===== config.mk =====
export PLATFORM = asap7
export DESIGN_NAME = vdp_super_half_2ppb_writer
export DESIGN_NICKNAME = d
export VERILOG_FILES = /design/src/rtl/vdp_super_half_2ppb_writer.sv
export SDC_FILE = /design/constraint.sdc
export NUM_CORES = 1
export LEC_CHECK = 0
export BUFFER_PORTS_ARGS = -buffer_cell BUFx4_ASAP7_75t_R
export CORE_ASPECT_RATIO = 0.9
export CORE_MARGIN = 1.2
export CORE_UTILIZATION = 53
export CORNER = TC
export DETAILED_ROUTE_END_ITERATION = 8
export PLACE_DENSITY_LB_ADDON = 0.2
export SYNTH_ARGS = -nofsm -noshare
export SYNTH_HDL_FRONTEND = slang
export SYNTH_SLANG_ARGS = --single-unit

===== constraint.sdc =====
# times in ps, capacitances in fF
create_clock -name clk -period 600 [get_ports clk]
set_input_delay 0 -clock clk [delete_from_list [all_inputs] [get_ports clk]]
set_output_delay 0 -clock clk [all_outputs]
set_load 2 [all_outputs]

===== src/rtl/vdp_super_half_2ppb_writer.sv =====
// vdp_super_half_2ppb_writer: span-fill writer for the 720x4bpp super-res framebuffer (optional SUPER_WRITER_XOR_EN adds cmd_xor)
module vdp_super_half_2ppb_writer #(
   parameter int LINE_PIXELS = 720,
   parameter int LINE_WORDS  = 90
) (
   input  logic        clk,
   input  logic        reset_n,
   input  logic        pal_mode,
   input  logic [16:0] page_addr,
   input  logic        cmd_valid,
   output logic        cmd_ready,
   input  logic [9:0]  cmd_x,
   input  logic [8:0]  cmd_y,
   input  logic [9:0]  cmd_len,
   input  logic [3:0]  cmd_colour,
`ifdef SUPER_WRITER_XOR_EN
   input  logic        cmd_xor,
`endif
   output logic        busy,
   output logic        done,
   output logic        done_err,
   output logic [17:0] mem_addr,
   output logic        mem_rd,
   output logic        mem_wr,
   output logic [31:0] mem_wdata,
   output logic [3:0]  mem_wmask,
   input  logic [31:0] mem_rdata,
   input  logic        mem_ack
);
   typedef enum logic [2:0] {IDLE, SETUP, WORD, READ, WRITE, DONE} state_t;

   state_t      state_q, state_d;
   logic [9:0]  x_q, x_d, len_q, len_d, cur_q, cur_d;
   logic [8:0]  y_q, y_d;
   logic [3:0]  col_q, col_d, wmask_q, wmask_d;
   logic [16:0] page_q, page_d;
   logic [10:0] end_q, end_d;
   logic [17:0] addr_q, addr_d;
   logic [7:0]  nm_q, nm_d;
   logic [31:0] wdata_q, wdata_d;
   logic        err_q, err_d, xor_q, xor_d, cmd_xor_w;

   logic [10:0] base, last, sum, end_x;
   logic [2:0]  hi;
   logic [7:0]  nm;
   logic [3:0]  full, part, touch;
   logic [31:0] merged;
   logic [17:0] y90;
   logic        reject;

`ifdef SUPER_WRITER_XOR_EN
   assign cmd_xor_w = cmd_xor;
`else
   assign cmd_xor_w = 1'b0;
`endif

   assign cmd_ready = state_q == IDLE;
   assign busy      = state_q != IDLE;
   assign done      = state_q == DONE;
   assign done_err  = (state_q == DONE) && err_q;
   assign mem_rd    = state_q == READ;
   assign mem_wr    = state_q == WRITE;
   assign mem_addr  = addr_q;
   assign mem_wdata = wdata_q;
   assign mem_wmask = wmask_q;

   // Span setup: reject test, clipped end and start word address
   assign reject = (x_q >= 10'(LINE_PIXELS)) || (y_q >= (pal_mode ? 9'd288 : 9'd240)) || (len_q == 10'd0);
   assign sum    = 11'(x_q) + 11'(len_q);
   assign end_x  = (sum > 11'(LINE_PIXELS)) ? 11'(LINE_PIXELS) : sum;
   assign y90    = (LINE_WORDS == 90) ? (18'(y_q) << 6) + (18'(y_q) << 4) + (18'(y_q) << 3) + (18'(y_q) << 1)
                                      : 18'(y_q) * 18'(LINE_WORDS);

   // Pixels covered in the current word: cur_x[2:0] up to the last span pixel, capped at 7
   assign base = {1'b0, cur_q[9:3], 3'b000};
   assign last = end_q - 11'd1 - base;
   assign hi   = (last > 11'd7) ? 3'd7 : last[2:0];
   assign nm   = (8'hFF << cur_q[2:0]) & (8'hFF >> (3'd7 - hi));

   // Even pixel sits in the high nibble of its byte, odd pixel in the low nibble
   for (genvar p = 0; p < 8; p++) begin : g_pix
      localparam int N = 8 * (p / 2) + ((p % 2) != 0 ? 0 : 4);
      assign merged[N +: 4] = nm_q[p] ? (xor_q ? mem_rdata[N +: 4] ^ col_q : col_q) : mem_rdata[N +: 4];
   end

   for (genvar b = 0; b < 4; b++) begin : g_byte
      assign full[b]  = nm[2*b] & nm[2*b+1];
      assign part[b]  = nm[2*b] ^ nm[2*b+1];
      assign touch[b] = nm_q[2*b] | nm_q[2*b+1];
   end

   // Next-state and datapath updates for the span FSM
   always_comb begin
      state_d = state_q;
      x_d     = x_q;
      y_d     = y_q;
      len_d   = len_q;
      col_d   = col_q;
      page_d  = page_q;
      xor_d   = xor_q;
      end_d   = end_q;
      cur_d   = cur_q;
      addr_d  = addr_q;
      nm_d    = nm_q;
      wdata_d = wdata_q;
      wmask_d = wmask_q;
      err_d   = err_q;
      case (state_q)
         IDLE: if (cmd_valid) begin
            x_d     = cmd_x;
            y_d     = cmd_y;
            len_d   = cmd_len;
            col_d   = cmd_colour;
            page_d  = page_addr;
            xor_d   = cmd_xor_w;
            state_d = SETUP;
         end
         SETUP: begin
            err_d   = reject;
            end_d   = end_x;
            cur_d   = x_q;
            addr_d  = 18'(page_q) + y90 + 18'(x_q[9:3]);
            state_d = reject ? DONE : WORD;
         end
         WORD: begin
            nm_d    = nm;
            wdata_d = {8{col_q}};
            wmask_d = full;
            state_d = (|part || xor_q) ? READ : WRITE;
         end
         READ: if (mem_ack) begin
            wdata_d = merged;
            wmask_d = touch;
            state_d = WRITE;
         end
         WRITE: if (mem_ack) begin
            cur_d   = {cur_q[9:3] + 7'd1, 3'b000};
            addr_d  = addr_q + 18'd1;
            state_d = ({1'b0, cur_d} >= end_q) ? DONE : WORD;
         end
         DONE: state_d = IDLE;
         default: state_d = IDLE;
      endcase
   end

   // State and datapath registers; reset also aborts any memory request
   always_ff @(posedge clk or negedge reset_n) begin
      if (!reset_n) begin
         state_q <= IDLE;
         x_q     <= '0;
         y_q     <= '0;
         len_q   <= '0;
         col_q   <= '0;
         page_q  <= '0;
         xor_q   <= 1'b0;
         end_q   <= '0;
         cur_q   <= '0;
         addr_q  <= '0;
         nm_q    <= '0;
         wdata_q <= '0;
         wmask_q <= '0;
         err_q   <= 1'b0;
      end else begin
         state_q <= state_d;
         x_q     <= x_d;
         y_q     <= y_d;
         len_q   <= len_d;
         col_q   <= col_d;
         page_q  <= page_d;
         xor_q   <= xor_d;
         end_q   <= end_d;
         cur_q   <= cur_d;
         addr_q  <= addr_d;
         nm_q    <= nm_d;
         wdata_q <= wdata_d;
         wmask_q <= wmask_d;
         err_q   <= err_d;
      end
   end
endmodule


Yosys cells after proc, flatten, opt, wreduce, memory -nomap -nowiden --
Index checks and enable logic that the tools add are counted.
Storage, ports and cells: register bits after elaboration 137, output and inout bits 60, word-level logic and storage cells 91
Operators by class: add/sub/neg operators 11, order comparisons 5, equality and inequality tests 8, shift operators 2, mux-type cells 26, bitwise gates (word level) 13, reduce and logical (&&, ||, !) cells 13
Operators with widths (number):
- $pmux 32 s2 | 1
- $mux 4 | 9
- $pmux 18 s2 | 1
- $mux 32 | 1
- $mux 3 | 7
- $pmux 10 s2 | 1
- $add 17x10->18 | 1
- $add 17x18->18 | 1
- $add 18x1->18 const B | 1
- $add 18x7->18 | 1
- $mux 18 | 1
- $add 16x12->17 | 1
- $add 15x13->16 | 1
- $pmux 3 s5 | 1
- $add 10x10->11 | 1
- $ge 10x11->1 | 1
- $gt 11x10->1 const B | 1
- $gt 11x3->1 const B | 1
- $mux 11 | 1
- $sub 11x1->11 const B | 1
- $sub 11x10->11 | 1
- $ge 10x10->1 const B | 1
- $logic_not 10->1 | 1
- $mux 10 | 1
- other kinds (24) | 40

Longest topological paths before layout --
Gate-level depths: netlist of the first run.
depth after elaboration 11, depth in mapped cells 19, depth with buffers taken out 18

Least setup slack after synthesis of the first run --
Ideal clock, no wire load.
kind flip-flop to flip-flop, from register y_q[0], to register addr_q[16], in the netlist mem_addr[16], library setup time 19.0 ps, arrival time 636.5 ps, slack -55.5 ps, cell stages (with the launch flop) 19, clock period less this slack 655.5 ps, cells stage by stage DFFASRHQNx1 -> INVx1 -> FAx1 -> INVx1 -> FAx1 -> XNOR2x2 -> FAx1 -> INVx1 -> FAx1 -> MAJx2 -> OA221x2 -> OAI21x1 -> OA21x2 -> AOI22x1 -> AO21x1 -> AND2x2 -> MAJx2 -> XNOR2x2 -> AO31x2
Between the ends: longest elaborated chain between the ends 6
Ends and longest elaborated chain:
- start: declaration | RTL line 34 | logic [8:0] y_q, y_d;
- start signal: assignment | RTL line 166 | y_q <= y_d;
- $add 15x13->16 | RTL line 71 | assign y90 = (LINE_WORDS == 90) ? (18'(y_q) << 6) + (18'(y_q) << 4) + (18'(y_q) << 3) + (18'(y_q) << 1)
- $add 16x12->17 | RTL line 71
- $add 17x10->18 * | RTL line 71
- $add 17x18->18 * | RTL line 122 | addr_d = 18'(page_q) + y90 + 18'(x_q[9:3]);
- $add 18x7->18 * | RTL line 122
- $pmux 18 s2 * | RTL line 108 | case (state_q)
- end signal: assignment | RTL line 173 | addr_q <= addr_d;
- end: declaration | RTL line 38 | logic [17:0] addr_q, addr_d;
Every way passes the cells marked *; elsewhere a longest branch is shown, timed or not. A chain may end at the register's enable or synchronous reset.

Final worst setup path of the first run --
from register y_q[1], to register addr_q[16], in the netlist mem_addr[16]
Same word-level chain as after synthesis.

==> results of run 1 <==
==> layout by cell type (no fill, tap or decap), types with 47 or more instances in the layout <==
cell type / netlist / routed
BUFx2: 59 / 309
INVx1: 137 / 131
XNOR2x2: 47 / 47
NAND2x1: 61 / 61
DFFASRHQNx1: 136 / 136
BUFx3: 2 / 57
AO21x1: 115 / 115
NOR2x1: 68 / 68
TIEHIx1: 1 / 136
BUFx4: 0 / 147
==> what timing repair did <==
action	4_1_cts	5_1_grt
endpoints found under the setup margin	6	6
pin swaps	14	11
setup buffers	14	3
endpoints found under the hold margin	145	20
gates cloned	0	0
hold buffers	291	17
==> cells in the mapped netlist (19+ instances only) <==
cell type and count:
XNOR2x2 47, NOR2x1 68, AOI21x1 46, AND2x2 28, OR2x2 19, OAI21x1 26, OR3x1 28, INVx1 137
BUFx2 59, OA21x2 27, NAND2x1 61, AO21x1 115, FAx1 35, OA211x2 46, DFFASRHQNx1 136, XOR2x2 21
AND3x1 21, MAJx2 22
==> worst max-delay path: cells and delay by family (launching register included) <==
kind | cells | cell delay, ps
xor+xnor | 1 | 30
buf+inv | 5 | 108
compound gates | 6 | 141
simple gates | 1 | 20
flops | 1 | 66
fa+ha+maj | 6 | 239
==> flip-flops by register name (all words and copies together), names as in the netlist <==
| name | cells |
|---|---|
| col_q | 4 |
| len_q | 10 |
| state_q | 3 |
| mem_wmask | 4 |
| mem_addr | 18 |
| err_q | 1 |
| y_q | 9 |
| nm_q | 8 |
| cur_q | 10 |
| x_q | 10 |
| mem_wdata | 32 |
| end_q | 10 |
| page_q | 17 |
==> worst max path at each step <==
stage                            start                       end  slack [ps]  depth (start not counted)
floorplan           y_q[0]$_DFFE_PN0P_  mem_addr[16]$_DFFE_PN0P_         -35                         14
global placement    y_q[1]$_DFFE_PN0P_  mem_addr[16]$_DFFE_PN0P_         -29                         18
detailed placement  y_q[1]$_DFFE_PN0P_  mem_addr[16]$_DFFE_PN0P_         -45                         19
CTS                 y_q[1]$_DFFE_PN0P_  mem_addr[16]$_DFFE_PN0P_         -31                         18
global route        y_q[2]$_DFFE_PN0P_  mem_addr[16]$_DFFE_PN0P_         -54                         18
finish              y_q[1]$_DFFE_PN0P_  mem_addr[16]$_DFFE_PN0P_         -27                         19
==> per-layer routing <==
metal,up-vias,wire [µm],global-route usage [%]
M1,4470,-,-
M2,6652,1200,27.9
M3,925,1910,27.2
M4,147,386,2.79
M5,0,138,3.35
M6,0,0,0
M7,-,0,0
==> kinds of logic after synthesis <==
group | after synthesis
other cells | 1
fa+ha+maj | 57
xor+xnor | 68
simple gates | 255
compound gates | 315
buf+inv | 198
flops | 136
==> metrics by stage <==
stage / setup WS [ps] / std cells / area (µm²) / hold WS [ps] / util, %
floorplan: -35.4 / 1165 / 147 / -21.2 / -
global placement: -29.1 / 1404 / 165 / 32.2 / 63.6
detailed placement: -44.7 / 1404 / 165 / 32.4 / 63.6
CTS: -31.4 / 1741 / 192 / -8.84 / 74.3
global route: -53.7 / 1761 / 194 / 4.86 / 74.8
finish: -27.1 / 1761 / 194 / 7.96 / 74.8
==> layout make-up <==
cell class              instances  area (µm²)
fillers                      1202        65.1
inverters                     137        6.09
repair buffers                513        42.8
clock buffers                  24        4.45
tie cells                     136        5.95
flip-flops and latches        136        51.6
clock inverters                 8       0.729
well taps                     112        3.27
multi-input cells             695        78.9
==> flow_summary.ini, run 1 <==
[sta]
finalSetupViolCount = 2
rsz0062_at_grt = yes
setup_tns_ps = -29.9
period_share_pct = 105
fin_ws_ps = -27.1
slew_headroom_pct = 24.1
post-route-min-period_ps = 627
final_max_slew_viol_count = 0
tightest_slew_ps = 243
skew_ps = 7.10
hold_viol_final = 0
fmax_ghz = 1.59

[route]
vias = 12200
drt-vias-per-instance = 6.92
wl_um = 3640
first_iter_violations = 341
wl_per_cell_um = 2.06
antenna_left = 0
drcViolationCount = 0
drt_first_pass_iters = 4

[worst_setup_path]
r2r_cells = 19
worstPathMaxFanout = 5
end_kind = flip-flop
crit_path_frequent_cell = FAx1
worstPathArrival_ps = 692
crit_chain = INVx2, BUFx3, FAx1, INVx1, FAx1, INVx1, FAx1, INVx1, FAx1, MAJx2, OA221x2, OAI21x1, OA21x2, AOI22x1, AO21x1, AND2x2, MAJx2, XNOR2x2, AO31x2
reg2reg_to = mem_addr[16]$_DFFE_PN0P_
r2r_slack_ps = -27
critPathMaxStageDelay_ps = 83
critPathRequiredTime_ps = 665
path_class = reg -> reg
critical-path-slowest-cell = FAx1
r2r-start = y_q[1]$_DFFE_PN0P_
start_kind = flip-flop

[global_route]
grt_util_all_layers_pct = 12.6
overflow = 0
grt_pass1_vias = 11200
grt_pass1_wl_um = 5720
grt_max_degree = 77

[floorplanning]
dieArea_um2 = 350
die_w_um = 19.6
start_util_pct = 54.5
die_y_um = 17.9
rows = 56
ioPinCount = 147
coreArea_um2 = 259

[finish]
area_growth_pct = 37.4
antenna_cells = 0
drive_gt1_share_pct = 46.8
nets = 1758

[logic_synthesis]
yosysSeqAreaShare_pct = 36.6
synth_area_um2 = 141
synth_xor_area_share_pct = 7.74
synth_top_area_share_pct = 36.6
synth-simple-area-share_pct = 16.3
yosys.area.top_type = DFFASRHQNx1
synth_seq_cells = 136
synth_area_leaders = DFFASRHQNx1 (37%), AO21x1 (7.1%), XNOR2x2 (5.3%)
synthesis.instances = 1030
async_reset_ff_share_pct = 100
synth_comb_area_leader = compound AO/OA/AOI/OAI gates
synth-compound-area-share_pct = 24.8
synthAdderAreaFrac_pct = 7.12
synth.distinct_cells = 38
avgSynthCellArea_um2 = 0.137
yosys_warnings = 1
synthFlopType = DFFASRHQNx1

[clock_tree]
insertion_delay_ps = 87
cts_buffer_depth = 2
path_clk_slew_ps = 17
clock-sinks = 136
cts-root-buf = BUFx4
tritoncts = done
cts_buffers = 17
cts_htree_levels = 4

[outcome]
status = finished with violations
violations = negative setup slack

[hold_path]
hold_path_class = in -> async

[placement]
gp_congestion = 0.558
dp_hpwl_um = 2330
io_buffers = 146

[job]
drv_cap = 0
Power of run 1 is left out: the tool's default activity adds up to more than one toggle a clock period on the data nets, which glitch-free logic cannot reach.
==> inputs of run 2 (changes only) <==
--- a/config.mk
+++ b/config.mk
@@ -8,7 +8,7 @@
 export BUFFER_PORTS_ARGS = -buffer_cell BUFx4_ASAP7_75t_R
 export CORE_ASPECT_RATIO = 0.9
 export CORE_MARGIN = 1.2
-export CORE_UTILIZATION = 53
+export CORE_UTILIZATION = 25
 export CORNER = TC
 export DETAILED_ROUTE_END_ITERATION = 8
 export PLACE_DENSITY_LB_ADDON = 0.2
==> flow_summary.ini, run 2 (synthesized netlist as in run 1, its figures left out) <==
[floorplanning]
coreArea_um2 = 552
dieArea_um2 = 684
die_w_um = 27.4
die_y_um = 24.9
rows = 82
ioPinCount = 147
start_util_pct = 25.5

[sta]
period_share_pct = 103
fmax_ghz = 1.61
fin_ws_ps = -19.6
skew_ps = 8.95
rsz0062_at_grt = yes
post-route-min-period_ps = 620
hold_viol_final = 0
finalSetupViolCount = 1
tightest_slew_ps = 208
slew_headroom_pct = 35.0
final_max_slew_viol_count = 0

[worst_setup_path]
path_class = reg -> reg
worstPathMaxFanout = 5
critical-path-slowest-cell = FAx1
crit_path_frequent_cell = FAx1
crit_chain = INVx2, FAx1, INVx1, FAx1, INVx1, FAx1, INVx1, FAx1, MAJx2, OA221x2, OAI21x1, OA31x2, AOI22x1, AO21x1, AND2x2, MAJx2, XNOR2x2, AO31x2
critPathRequiredTime_ps = 660
r2r_cells = 18
critPathMaxStageDelay_ps = 83
start_kind = flip-flop
worstPathArrival_ps = 680
end_kind = flip-flop

[global_route]
grt_util_all_layers_pct = 6.74
grt_pass1_wl_um = 5840
overflow = 0
grt_pass1_vias = 11300
grt_max_degree = 79

[finish]
finalNonFillerCells = 1819
antenna_cells = 0
nets = 1765
multi_input_area_um2 = 79.0
seqCellArea_um2 = 51.6
layout_commonest_cell = BUFx2
fill_cells = 2748
drive_gt1_share_pct = 47.0
largest_register_ffs = 32
final_cell_mix = BUFx2 (308), BUFx4 (146), DFFASRHQNx1 (136), TIEHIx1 (136), INVx1 (131)
area_growth_pct = 40.4

[outcome]
status = finished with violations
violations = negative setup slack

[placement]
gp_congestion = 0.535
dp_hpwl_um = 2760
io_buffers = 146
place_ws_ps = -39.2
dp.cells = 1469

[hold_path]
hold_path_depth = 5
hold_path_class = in -> reg

[job]
drv_cap = 0

[route]
first_iter_violations = 290
drt_first_pass_iters = 3
vias = 11700
antenna_left = 0
wl_per_cell_um = 2.05
drcViolationCount = 0
wl_um = 3730
drt-vias-per-instance = 6.43

[clock_tree]
path_clk_slew_ps = 12
cts_buffers = 17
cts-root-buf = BUFx8
cts_htree_levels = 4
tritoncts = done
clock-sinks = 136
cts_buffer_depth = 2
insertion_delay_ps = 83
run 2: area by class of cell:
type                    count  area share (%)
clock buffers              26            3.37
clock inverters             5           0.199
inverters                 137            3.08
multi-input cells         695            39.9
flip-flops and latches    136            26.1
well taps                 164            2.42
tie cells                 136            3.01
repair buffers            520            21.9
run 2: final timing paths:
check | slack [ps] | endpoint | startpoint
max in group asynchronous | 526 | mem_addr[2]$_DFFE_PN0P_ | reset_n
min | 4 | len_q[2]$_DFFE_PN0P_ | cmd_len[2]
min reg2reg | 56 | nm_q[1]$_DFFE_PN0P_ | nm_q[1]$_DFFE_PN0P_
min in group asynchronous | 8 | page_q[15]$_DFFE_PN0P_ | reset_n
max | -20 | mem_addr[16]$_DFFE_PN0P_ | y_q[2]$_DFFE_PN0P_
max reg2reg | -20 | mem_addr[16]$_DFFE_PN0P_ | y_q[2]$_DFFE_PN0P_
run 2: critical path, delay by kind of cell (launching register included):
| kind | cells | cell delay, ps |
|---|---|---|
| buffers and inverters | 4 | 77 |
| AND/OR/NAND/NOR | 1 | 19 |
| AO/OA/AOI/OAI | 6 | 140 |
| adder cells (fa/ha/maj) | 6 | 267 |
| flip-flops | 1 | 62 |
| XOR/XNOR | 1 | 30 |
run 2: stage by stage:
stage               TNS, ps  hold WS [ps]  util, %  area [µm²]
floorplan             -89.6         -21.2        -         147
global route           -132         0.250     35.8         198
CTS                   -30.4        -0.877     35.7         197
finish                -19.6          4.06     35.8         198
global placement      -81.7          30.3     30.3         167
detailed placement     -106          29.6     30.3         167
run 2: what timing repair did:
action | 4_1_cts | 5_1_grt
endpoints found under the hold margin | 147 | 3
cloned | 0 | 0
setup endpoints to repair | 6 | 6
hold buffers | 303 | 3
setup buffers | 12 | 1
pin swaps | 16 | 11
run 2: layer usage:
metal / global-route usage (%) / wire (µm) / vias to the layer above
M1: - / - / 4485
M2: 15.3 / 1550 / 6588
M3: 13.6 / 1830 / 493
M4: 1.73 / 198 / 138
M5: 2.25 / 153 / 0
M6: 0 / 0 / 0
M7: 0 / 0 / -
Power of run 2 is left out for the same reason.
==> inputs of run 3 (changes only) <==
--- a/config.mk
+++ b/config.mk
@@ -5,12 +5,13 @@
 export SDC_FILE = /design/constraint.sdc
 export NUM_CORES = 1
 export LEC_CHECK = 0
-export BUFFER_PORTS_ARGS = -buffer_cell BUFx4_ASAP7_75t_R
+export ABC_AREA = 1
 export CORE_ASPECT_RATIO = 0.9
 export CORE_MARGIN = 1.2
 export CORE_UTILIZATION = 25
 export CORNER = TC
 export DETAILED_ROUTE_END_ITERATION = 8
+export DONT_BUFFER_PORTS = 1
 export PLACE_DENSITY_LB_ADDON = 0.2
 export SYNTH_ARGS = -nofsm -noshare
 export SYNTH_HDL_FRONTEND = slang
==> constraint.sdc (replaced) <==
# times in ps, capacitances in fF
create_clock -name clk -period 710 [get_ports clk]
set_input_delay 0 -clock clk [delete_from_list [all_inputs] [get_ports clk]]
set_output_delay 0 -clock clk [all_outputs]
set_load 2 [all_outputs]
==> flow_summary.ini, run 3 <==
[clock_tree]
path_clk_slew_ps = 13
cts_buffers = 17
cts-root-buf = BUFx8
tritoncts = done
insertion_delay_ps = 85
clock-sinks = 136
cts_htree_levels = 4
cts_buffer_depth = 2

[finish]
fill_cells = 2852
layout_commonest_cell = BUFx2
seqCellArea_um2 = 51.6
multi_input_area_um2 = 81.7
area_growth_pct = 30.2
final_cell_mix = BUFx2 (382), INVx1 (181), DFFASRHQNx1 (136), TIEHIx1 (136), AO21x1 (126)
largest_register_ffs = 32
finalNonFillerCells = 1827
drive_gt1_share_pct = 40.3
antenna_cells = 0
nets = 1726

[sta]
rsz0062_at_grt = no
fmax_ghz = 1.58
finalSetupViolCount = 0
period_share_pct = 89.1
hold_viol_final = 2
slew_headroom_pct = -10.3
hold_slack_ps = -12.7
skew_ps = 9.31
tightest_slew_ps = 353
setup_tns_ps = 0
final_max_slew_viol_count = 40
post-route-min-period_ps = 633

[route]
vias = 11200
drcViolationCount = 0
first_iter_violations = 205
wl_per_cell_um = 2.04
wl_um = 3730
drt_first_pass_iters = 4
drt-vias-per-instance = 6.13
antenna_left = 0

[worst_setup_path]
critical-path-slowest-cell = DFFASRHQNx1
crit_chain = INVx1, FAx1, INVx1, FAx1, XNOR2x2, FAx1, INVx1, FAx1, NOR2x1, OR3x1, AND2x2, NAND2x1, AO21x1, OAI21x1, AOI21x1, OAI21x1, AOI21x1, OAI21x1, AOI21x1
worstPathArrival_ps = 692
cp_num_buf_inv = 3
end_kind = flip-flop
crit_path_frequent_cell = FAx1
worstPathMaxFanout = 4
critPathRequiredTime_ps = 769
start_kind = flip-flop
path_class = reg -> reg
r2r_slack_ps = 77
critPathTopFamily = adder cells
critPathMaxStageDelay_ps = 69

[logic_synthesis]
synth_area_leaders = DFFASRHQNx1 (35%), AO21x1 (7.5%), NOR2x1 (6.5%)
async_reset_ff_share_pct = 100
synth_seq_cells = 136
synth_area_um2 = 146
avgSynthCellArea_um2 = 0.132
yosys.area.top_type = DFFASRHQNx1
synthesis.instances = 1105
synthMostInstantiatedCell = INVx1
yosysSeqAreaShare_pct = 35.3
synth.distinct_cells = 51
synth_top_area_share_pct = 35.3
yosys-top-cells-count = INVx1 (181), DFFASRHQNx1 (136), AO21x1 (126)
yosys_warnings = 1
synthFlopType = DFFASRHQNx1

[placement]
dp_hpwl_um = 2690
dp.cells = 1412
io_buffers = 0
gp_congestion = 0.539

[global_route]
overflow = 0
grt_pass1_wl_um = 5640
grt_util_all_layers_pct = 6.49
grt_max_degree = 137
grt_pass1_vias = 10400

[floorplanning]
rows = 84
dieArea_um2 = 707
start_util_pct = 25.3
die_y_um = 25.3
die_w_um = 27.9
ioPinCount = 147
coreArea_um2 = 577

[hold_path]
hold_path_class = in -> async

[job]
drv_cap = 0

[outcome]
violations = negative hold slack, max-slew violations
status = finished with violations
-- run 3: final timing paths --
| path | to | cells after the start | start |
|---|---|---|---|
| setup / recovery | mem_addr[16]$_DFFE_PN0P_ | 19 | y_q[0]$_DFFE_PN0P_ |
| max in group asynchronous | mem_wdata[30]$_DFFE_PN0P_ | 5 | reset_n |
| hold reg to reg | nm_q[3]$_DFFE_PN0P_ | 1 | nm_q[3]$_DFFE_PN0P_ |
| min in group clk | x_q[8]$_DFFE_PN0P_ | 6 | cmd_x[8] |
| setup reg to reg | mem_addr[16]$_DFFE_PN0P_ | 19 | y_q[0]$_DFFE_PN0P_ |
| hold / removal | len_q[9]$_DFFE_PN0P_ | 5 | reset_n |
-- run 3: cell families (layout without fill, tap and decap cells) --
family / after synthesis / after routing / share of synthesized area (%)
AND/OR/NAND/NOR: 318 / 318 / 20.8
AO/OA/AOI/OAI: 313 / 313 / 23.3
buffers and inverters: 240 / 616 / 8.86
flip-flops: 136 / 136 / 35.3
XOR/XNOR: 62 / 62 / 6.85
adder cells (fa/ha/maj): 35 / 35 / 4.89
other: 1 / 136 / 0.0299
-- run 3: worst reg2reg max path, stage delays in order, from the launching register on --
cell and delay, ps:
DFFASRHQNx1 69, INVx1 44, FAx1 58, INVx1 24
FAx1 67, XNOR2x2 51, FAx1 24, INVx1 23
FAx1 32, NOR2x1 23, OR3x1 33, AND2x2 22
NAND2x1 12, AO21x1 28, OAI21x1 18, AOI21x1 23
OAI21x1 17, AOI21x1 16, OAI21x1 11, AOI21x1 16
-- run 3: stage by stage --
| step | utilization (%) | instance area (µm²) | setup WS [ps] |
|---|---|---|---|
| 2_1_floorplan | - | 152 | 118 |
| 3_3_place_gp | 26.8 | 155 | 86.8 |
| 3_5_place_dp | 26.8 | 155 | 73.9 |
| 4_1_cts | 31.8 | 183 | 71.3 |
| 5_1_grt | 33.0 | 190 | 43.4 |
| 6_report | 33.0 | 190 | 77.2 |
-- run 3: timing repair --
| item | 4_1_cts | 5_1_grt |
|---|---|---|
| hold buffers | 290 | 94 |
| endpoints found under the hold margin | 241 | 64 |
| setup buffers | 0 | 0 |
-- run 3: area by class of cell --
class                           instances  area share (%)
Timing Repair Buffer                  393            15.2
Clock buffer                           24            3.51
Tie cell                              136            3.13
Tap cell                              211            3.23
Multi-Input combinational cell        728            42.9
Clock inverter                          7           0.337
Inverter                              192            4.56
Sequential cell                       136            27.1
-- run 3: metal layers --
layer  vias up  wire (µm)  GRT usage (%)  part of all wire (%)
M2        6275       1490           14.5                    40
M1        4361          -              -                     -
M4         101        281           2.14                   7.5
M3         463       1820           12.7                    49
M5           2        137           2.43                   3.7
M6           0          0              0                     0
M7           -          0              0                     0
Power of run 3 is left out for the same reason.
